## config.mk

```make
export PLATFORM = ihp-sg13g2
export DESIGN_NAME = until_stim_gen
export DESIGN_NICKNAME = d
export VERILOG_FILES = /design/src/rtl/until_stim_gen.sv
export SDC_FILE = /design/constraint.sdc
export NUM_CORES = 1
export LEC_CHECK = 0
export ABC_AREA = 1
export BUFFER_PORTS_ARGS = -buffer_cell sg13g2_buf_4
export CORE_UTILIZATION = 50
export CTS_CLUSTER_DIAMETER = 40
export CTS_CLUSTER_SIZE = 6
export DETAILED_ROUTE_END_ITERATION = 16
export PLACE_DENSITY = 0.73
export SYNTH_ARGS = -nofsm -noshare
export SYNTH_HDL_FRONTEND = slang
export SYNTH_SLANG_ARGS = --single-unit
export TNS_END_PERCENT = 30
```

## constraint.sdc

```tcl
create_clock -name clk -period 2.44 [get_ports clk]
set_input_delay 0.488 -clock clk [delete_from_list [all_inputs] [get_ports clk]]
set_output_delay 0.488 -clock clk [all_outputs]
set_load 0.05 [all_outputs]
```

## src/rtl/until_stim_gen.sv

```systemverilog
// ---------------------------------------------------------------------------
// until_stim_gen
//
// Stimulus generator for "hold until event" checks. A start request makes
// hold_out stay high for H cycles and then release, while ev_out rises O
// cycles before the release (O=0 means it rises on the release edge, O>=H
// means it is high for the whole hold). With no_event set, ev_out is never
// raised for that sequence.
//
// Optional feature macro: UNTIL_STIM_GLITCH_EN
//   Adds input glitch_at. Inside the overlap window, the cycle whose
//   remaining-hold count equals glitch_at shows ev_out low, giving an event
//   that drops and re-rises before the hold releases.
//
// Ports
//   clk          system clock, all logic on posedge
//   rst          synchronous, active-high reset
//   start        single-cycle request to begin a sequence
//   hold_cycles  H, number of hold cycles (latched on an accepted start)
//   overlap      O, number of final hold cycles with ev_out already high
//   no_event     suppress ev_out for this sequence
//   glitch_at    (UNTIL_STIM_GLITCH_EN only) count at which ev_out drops
//   hold_out     held signal, left operand of the until
//   ev_out       event signal, right operand of the until
//   busy         sequence in progress
//   done         one-cycle pulse when hold_out deasserts
//
// Handshake: start is a single-cycle request with no ready. It is accepted
// when the FSM is in IDLE or REL on the sampling edge; in RUN it is ignored.
//
// All outputs are flops decoded from the FSM state, so each output lags the
// internal state by one edge: start sampled at edge k -> FSM in RUN after
// edge k -> first RUN outputs visible after edge k+1.
// ---------------------------------------------------------------------------
module until_stim_gen #(
    parameter int HOLD_W = 8
) (
    input  logic              clk,
    input  logic              rst,
    input  logic              start,
    input  logic [HOLD_W-1:0] hold_cycles,
    input  logic [HOLD_W-1:0] overlap,
    input  logic              no_event,
`ifdef UNTIL_STIM_GLITCH_EN
    input  logic [HOLD_W-1:0] glitch_at,
`endif
    output logic              hold_out,
    output logic              ev_out,
    output logic              busy,
    output logic              done
);

    typedef enum logic [1:0] {
        IDLE = 2'd0,
        RUN  = 2'd1,
        REL  = 2'd2
    } state_t;

    state_t            state_q, state_d;
    logic [HOLD_W-1:0] cnt_q, cnt_d;
    logic [HOLD_W-1:0] ovl_q, ovl_d;
    logic              ne_q, ne_d;
    logic              rel_first_q, rel_first_d;
    logic              accept;

    logic              hold_d, ev_d, busy_d, done_d;

`ifdef UNTIL_STIM_GLITCH_EN
    logic [HOLD_W-1:0] glitch_q, glitch_d;
`endif

    // ---------------------------------------------------------------
    // State register (also holds the latched sequence parameters and
    // the registered outputs).
    // ---------------------------------------------------------------
    always_ff @(posedge clk) begin
        if (rst) begin
            state_q     <= IDLE;
            cnt_q       <= '0;
            ovl_q       <= '0;
            ne_q        <= 1'b0;
            rel_first_q <= 1'b0;
            hold_out    <= 1'b1;
            ev_out      <= 1'b0;
            busy        <= 1'b0;
            done        <= 1'b0;
`ifdef UNTIL_STIM_GLITCH_EN
            glitch_q    <= '0;
`endif
        end else begin
            state_q     <= state_d;
            cnt_q       <= cnt_d;
            ovl_q       <= ovl_d;
            ne_q        <= ne_d;
            rel_first_q <= rel_first_d;
            hold_out    <= hold_d;
            ev_out      <= ev_d;
            busy        <= busy_d;
            done        <= done_d;
`ifdef UNTIL_STIM_GLITCH_EN
            glitch_q    <= glitch_d;
`endif
        end
    end

    // ---------------------------------------------------------------
    // Next-state logic
    // ---------------------------------------------------------------
    always_comb begin
        state_d = state_q;
        cnt_d   = cnt_q;
        ovl_d   = ovl_q;
        ne_d    = ne_q;
        accept  = 1'b0;
`ifdef UNTIL_STIM_GLITCH_EN
        glitch_d = glitch_q;
`endif
        case (state_q)
            IDLE, REL: begin
                if (start) begin
                    accept  = 1'b1;
                    cnt_d   = hold_cycles;
                    ovl_d   = overlap;
                    ne_d    = no_event;
`ifdef UNTIL_STIM_GLITCH_EN
                    glitch_d = glitch_at;
`endif
                    state_d = (hold_cycles == '0) ? REL : RUN;
                end
            end
            RUN: begin
                cnt_d = cnt_q - HOLD_W'(1);
                // cnt is never 0 in RUN; <= guards against a corrupted count
                if (cnt_q <= HOLD_W'(1)) begin
                    state_d = REL;
                end
            end
            default: begin
                state_d = IDLE;
            end
        endcase
        // A fresh REL entry (from RUN, or a restart with H=0) earns one done.
        rel_first_d = (state_d == REL) && ((state_q == RUN) || accept);
    end

    // ---------------------------------------------------------------
    // Output decode (values registered on the next edge)
    // ---------------------------------------------------------------
    always_comb begin
        hold_d = 1'b1;
        ev_d   = 1'b0;
        busy_d = 1'b0;
        done_d = 1'b0;
        case (state_q)
            RUN: begin
                hold_d = 1'b1;
                busy_d = 1'b1;
                // cnt counts remaining hold cycles, so cnt<=O is the overlap
                // window; O>=H naturally covers every RUN cycle.
                ev_d   = (cnt_q <= ovl_q) && !ne_q;
`ifdef UNTIL_STIM_GLITCH_EN
                if (cnt_q == glitch_q) begin
                    ev_d = 1'b0;
                end
`endif
            end
            REL: begin
                hold_d = 1'b0;
                busy_d = 1'b0;
                ev_d   = !ne_q;
                done_d = rel_first_q;
            end
            default: begin
                hold_d = 1'b1;
                ev_d   = 1'b0;
            end
        endcase
    end

endmodule

```

==> reports/metrics.csv, run 1 <==
metric;value;unit
status;complete, no violations;
initial_core_util;52.5;%
metal2Wirelength;2450;um
vias;1256;
setup_tns;0;ns
antenna_found_initial;0;
crit_path_end_kind;flop;
htree_levels;2;
tapCellCount;0;
synth_common_cells;nand2_1 (32), inv_1 (27), dfrbpq_1 (24);
synthTopCellsByArea;dfrbpq_1 (47%), nand2_1 (9.2%), o21ai_1 (7.9%);
start_kind;primary input;
grt_overflow;0;
place_area;0.00301;mm^2
cts_setup_buffers;0;
p_leak;124;nW
path_common_cell;inv_1;
die_h;106;um
dp_hpwl;3790;um
yosys.area.top_type;dfrbpq_1;
die_area;0.0112;mm^2
worstPathArrival;1.30;ns
clock-skew-final;0.00484;ns
crit_slowest_cell;buf_1;
cts_num_sinks;24;
syn2layout_area_growth;22.1;%
design_area;0.00308;mm^2
yosysMostFrequentCell;nand2_1;
coreArea;0.00480;mm^2
grt_pass1_wl;7440;um
highest_layer;Metal5;
slew_violations;0;
routedWlPerCell;19.6;um
clk_path_buf_depth;2;
yosysSeqAreaShare;46.6;%
drtIter0Drc;64;
wl_metal4;221;um
path_class;in2reg;
wl_metal3;1950;um
syn_area;0.00252;mm^2
row_count;18;
cts_hold_buffers;0;
cp_cell_sequence;buf_4 -> inv_1 -> nor2_2 -> inv_1 -> buf_1 -> nor2_1 -> a22oi_1 -> o21ai_1;
drive_gt1_share;16.5;%
die_x;106;um
io_pins;24;
place_congestion;0.459;
root_buffer;buf_4;
yosys.cell_types.count;27;
crit_required;2.51;ns
setup_viol;0;
syn_area_per_cell;13.6;um^2
numCtsBuffers;5;
power.density;325;mW/mm^2
diodes;0;
drt-pass1-iter-count;4;
cts_tree;built;
finalCritPeriodShare;50.6;%
finalHoldViolCount;0;
grtUsageTotal;6.16;%
via_per_inst;5.32;
synth_warnings;1;
ir_drop;1.91;mV
path_clk_slew;0.04;ns
synth-seq-cells;24;
antenna_left;0;
grt_pass1_vias;1295;
fin_crit;1.23;ns
fmax;810;MHz
io_buffers;23;
maxCapViolations;0;
tightest_slew;0.236;ns
grt_max_degree;9;
synth_cells;185;
rsz0062_at_grt;no;
drv_fanout;0;
synth_ff_type;dfrbpq_1;
yosysTopAreaCellShare;46.6;%
critPathMaxFanout;8;
cts_resized;0;
maxSlewHeadroom;90.6;%
drc;0;
critPathMaxStageDelay;0.19;ns
clk_latency;0.19;ns
final_nets;258;
worstHoldPathType;reg2reg;
wirelength;4630;um
-- cell usage in the layout, fill, tap and decap left out --
cell type / n
a21o_1: 1
a21oi_1: 19
a21oi_2: 1
a221oi_1: 1
a22oi_1: 3
buf_1: 4
buf_4: 28
dfrbpq_1: 24
inv_1: 27
inv_2: 1
inv_4: 2
nand2_1: 32
nand2_2: 1
nand2b_1: 1
nand3_1: 4
nand3b_1: 2
nor2_1: 20
nor2_2: 5
nor2b_1: 7
nor3_1: 2
nor4_1: 1
nor4_2: 1
o21ai_1: 22
tiehi: 24
xnor2_1: 1
xor2_1: 2
-- where the power goes --
part	internal (mW)	switching, mW
Combinational	0.0879	0.138
Sequential	0.591	0.0273
Clock	0.0755	0.0812
Total	0.755	0.247
-- per-stage QoR --
stage	utilization [%]	hold slack, ns	setup slack [ns]	std cells	total power [mW]
3_5_place_dp	62.6	0.258	1.02	231	0.847
2_1_floorplan	-	0.246	1.35	208	0.781
3_3_place_gp	62.6	0.249	1.07	231	0.838
6_report	64.1	0.267	1.21	236	1.00
4_1_cts	64.1	0.270	1.22	236	1.00
5_1_grt	64.1	0.275	1.12	236	1.05
-- logic make-up after synthesis --
group | share of synthesized area [%]
XOR/XNOR | 1.73
buffers and inverters | 8.78
AO/OA/AOI/OAI | 17.7
flip-flops | 46.6
AND/OR/NAND/NOR | 24.9
other | 0.288
-- registers in the layout, summed over array words and instances (netlist names) --
| register | flops |
|---|---|
| cnt_q | 8 |
| ovl_q | 8 |
| state_q | 2 |
| busy | 1 |
| done | 1 |
| ev_out | 1 |
| hold_out | 1 |
| ne_q | 1 |
| rel_first_q | 1 |
-- cell type report --
cell class / count / area, um^2
fill: 256 / 1720
sequential: 24 / 1180
multi-input combinational: 126 / 1120
timing repair buffer: 27 / 363
inverter: 30 / 176
tie: 24 / 174
clock buffer: 5 / 72.6
-- routing by layer --
layer | GRT usage [%] | up-vias
Metal3 | 9.07 | 44
Metal2 | 16.1 | 521
Metal4 | 0.438 | 2
Metal1 | - | 689
Metal5 | 0 | -
-- critical path, delay by kind of cell --
kind                   cells  cell delay, ns
buffers and inverters      4            0.42
AOI/OAI and AO/OA          2            0.14
and+or+nand+nor            2            0.25
-- path summary, 6_finish.rpt --
path                     from        to  slack (ns)  cells past startpoint
setup / recovery        start  cnt_q[2]        1.21                      8
setup reg to reg   state_q[0]  cnt_q[2]        1.37                      6
hold reg to reg   rel_first_q      done        0.27                      1
hold / removal    rel_first_q      done        0.27                      1
Note: power is estimated with default switching activity, not from simulation.
==> inputs of run 2 (changes only) <==
- PLACE_DENSITY: 0.73 -> 0.76
- clock period: 2.44 -> 1.1 ns (I/O delays scaled with it)
==> run 2 against run 1 <==
Routed wire length grew 2.7%. Final cell count grew 1.7%. Sequential cell count is the same. Core utilization grew 0.98 points. Sequential share of layout area shrank 0.58 points. Clock-buffer cell count is the same. Largest power group unchanged. Highest routed layer is now Metal4.
==> reports/metrics.csv, run 2 (same netlist as run 1, synthesis figures left out) <==
metric;value;unit
drive_gt1_share;17.1;%
diodes;0;
drc;0;
ir_drop;10.4;mV
clk_latency;0.19;ns
worst_hold_path.num_cells;2;
finalCritPeriodShare;90.4;%
routedWlPerCell;19.8;um
largestRegisters;cnt_q (8), ovl_q (8), state_q (2);
fin_cells;240;
tapCellCount;0;
die_x;106;um
dp_slack;0.0408;ns
antenna_left;0;
combPwrFrac;23.1;%
root_buffer;buf_4;
setup_viol;0;
seq_power_share;61.4;%
maxCapViolations;0;
place_congestion;0.475;
p_leak;118;nW
io_pins;24;
final_nets;262;
worstPathArrival;1.07;ns
p_total;2.24;mW
power.density;715;mW/mm^2
die_area;0.0112;mm^2
path_class;reg2reg;
antenna_found_initial;0;
cts_setup_buffers;0;
wirelength;4750;um
p_switching;0.552;mW
clk_path_buf_depth;2;
crit_required;1.18;ns
layout_commonest_cell;nand2_1;
vias;1261;
fin_ws;0.106;ns
die_h;106;um
syn2layout_area_growth;24.0;%
critPathMaxFanout;8;
place_inst;235;
rsz0062_at_grt;yes;
swShare;24.7;%
path_clk_slew;0.04;ns
row_count;18;
drt-pass1-iter-count;4;
clockPowerShare;15.5;%
io_buffers;23;
final_util;65.1;%
grt_pass1_vias;1366;
fmax;1010;MHz
cts_num_sinks;24;
tightest_slew;0.199;ns
dp_hpwl;3980;um
clock-skew-final;0.00424;ns
numCtsBuffers;5;
coreArea;0.00480;mm^2
fill_cells;267;
layout_common_cells;nand2_1 (32), buf_4 (28), inv_1 (27), dfrbpq_1 (24), tiehi (24);
cts_hold_buffers;0;
crit_path_end_kind;flop;
grt_overflow;0;
grt_pass1_wl;7930;um
cts_resized;0;
status;complete, no violations;
initial_core_util;52.5;%
maxSlewHeadroom;92.1;%
slew_violations;0;
rr_worst_depth;7;
multi_input_area;0.00114;mm^2
via_per_inst;5.25;
fin_crit;0.994;ns
ff_latch_area;0.00118;mm^2
cts_tree;built;
grt_max_degree;9;
start_kind;flop;
finalHoldViolCount;0;
p_int;1.68;mW
grtUsageTotal;6.57;%
drtIter0Drc;127;
drv_fanout;0;
htree_levels;2;
worstHoldPathType;in2reg;
## run 2: final cells by class
type	instances	area share [%]
clock buffers	5	2.32
tie cells	24	5.57
multi-input cells	126	36.3
inverters	30	5.63
flip-flops and latches	24	37.6
repair buffers	31	12.5
## run 2: metal layers
layer   vias up  wire length (um)  GRT usage, %  share of wire (%)
Metal1      700                 -             -                  -
Metal2      541              2760          18.4                 58
Metal3       20              1850          9.10                 39
Metal4        0               139             0                2.9
Metal5        -                 0             0                  0
## run 2: worst max-delay path, cell delays in order (launching register included)
cell and delay (ns):
dfrbpq_1 0.23, inv_4 0.04, nor2_2 0.13, inv_4 0.09, nor4_2 0.19, nand2_1 0.09
nand2_1 0.05, a21oi_2 0.05
## run 2: worst paths after layout
check	slack [ns]	startpoint	end
worst max-delay path	0.11	state_q[0]	cnt_q[7]
worst min-delay path	0.18	rst	cnt_q[1]
worst max register to register	0.11	state_q[0]	cnt_q[7]
worst min register to register	0.27	rel_first_q	done
## run 2: stage by stage
| step | instance area, um^2 | hold WS (ns) | setup TNS, ns |
|---|---|---|---|
| floorplan | 2690 | 0.246 | 0 |
| global placement | 3040 | 0.252 | 0 |
| detailed placement | 3040 | 0.256 | 0 |
| CTS | 3110 | 0.171 | 0 |
| global route | 3130 | 0.165 | -0.00813 |
| finish | 3130 | 0.182 | 0 |
## run 2: power by group through the flow
stage,sequential (mW),combinational [mW],clock [mW]
after detailed placement,1.38,0.502,0
final,1.37,0.516,0.347
after CTS,1.37,0.504,0.364
after global placement,1.38,0.484,0
after floorplan,1.39,0.346,0
after global routing,1.38,0.581,0.393
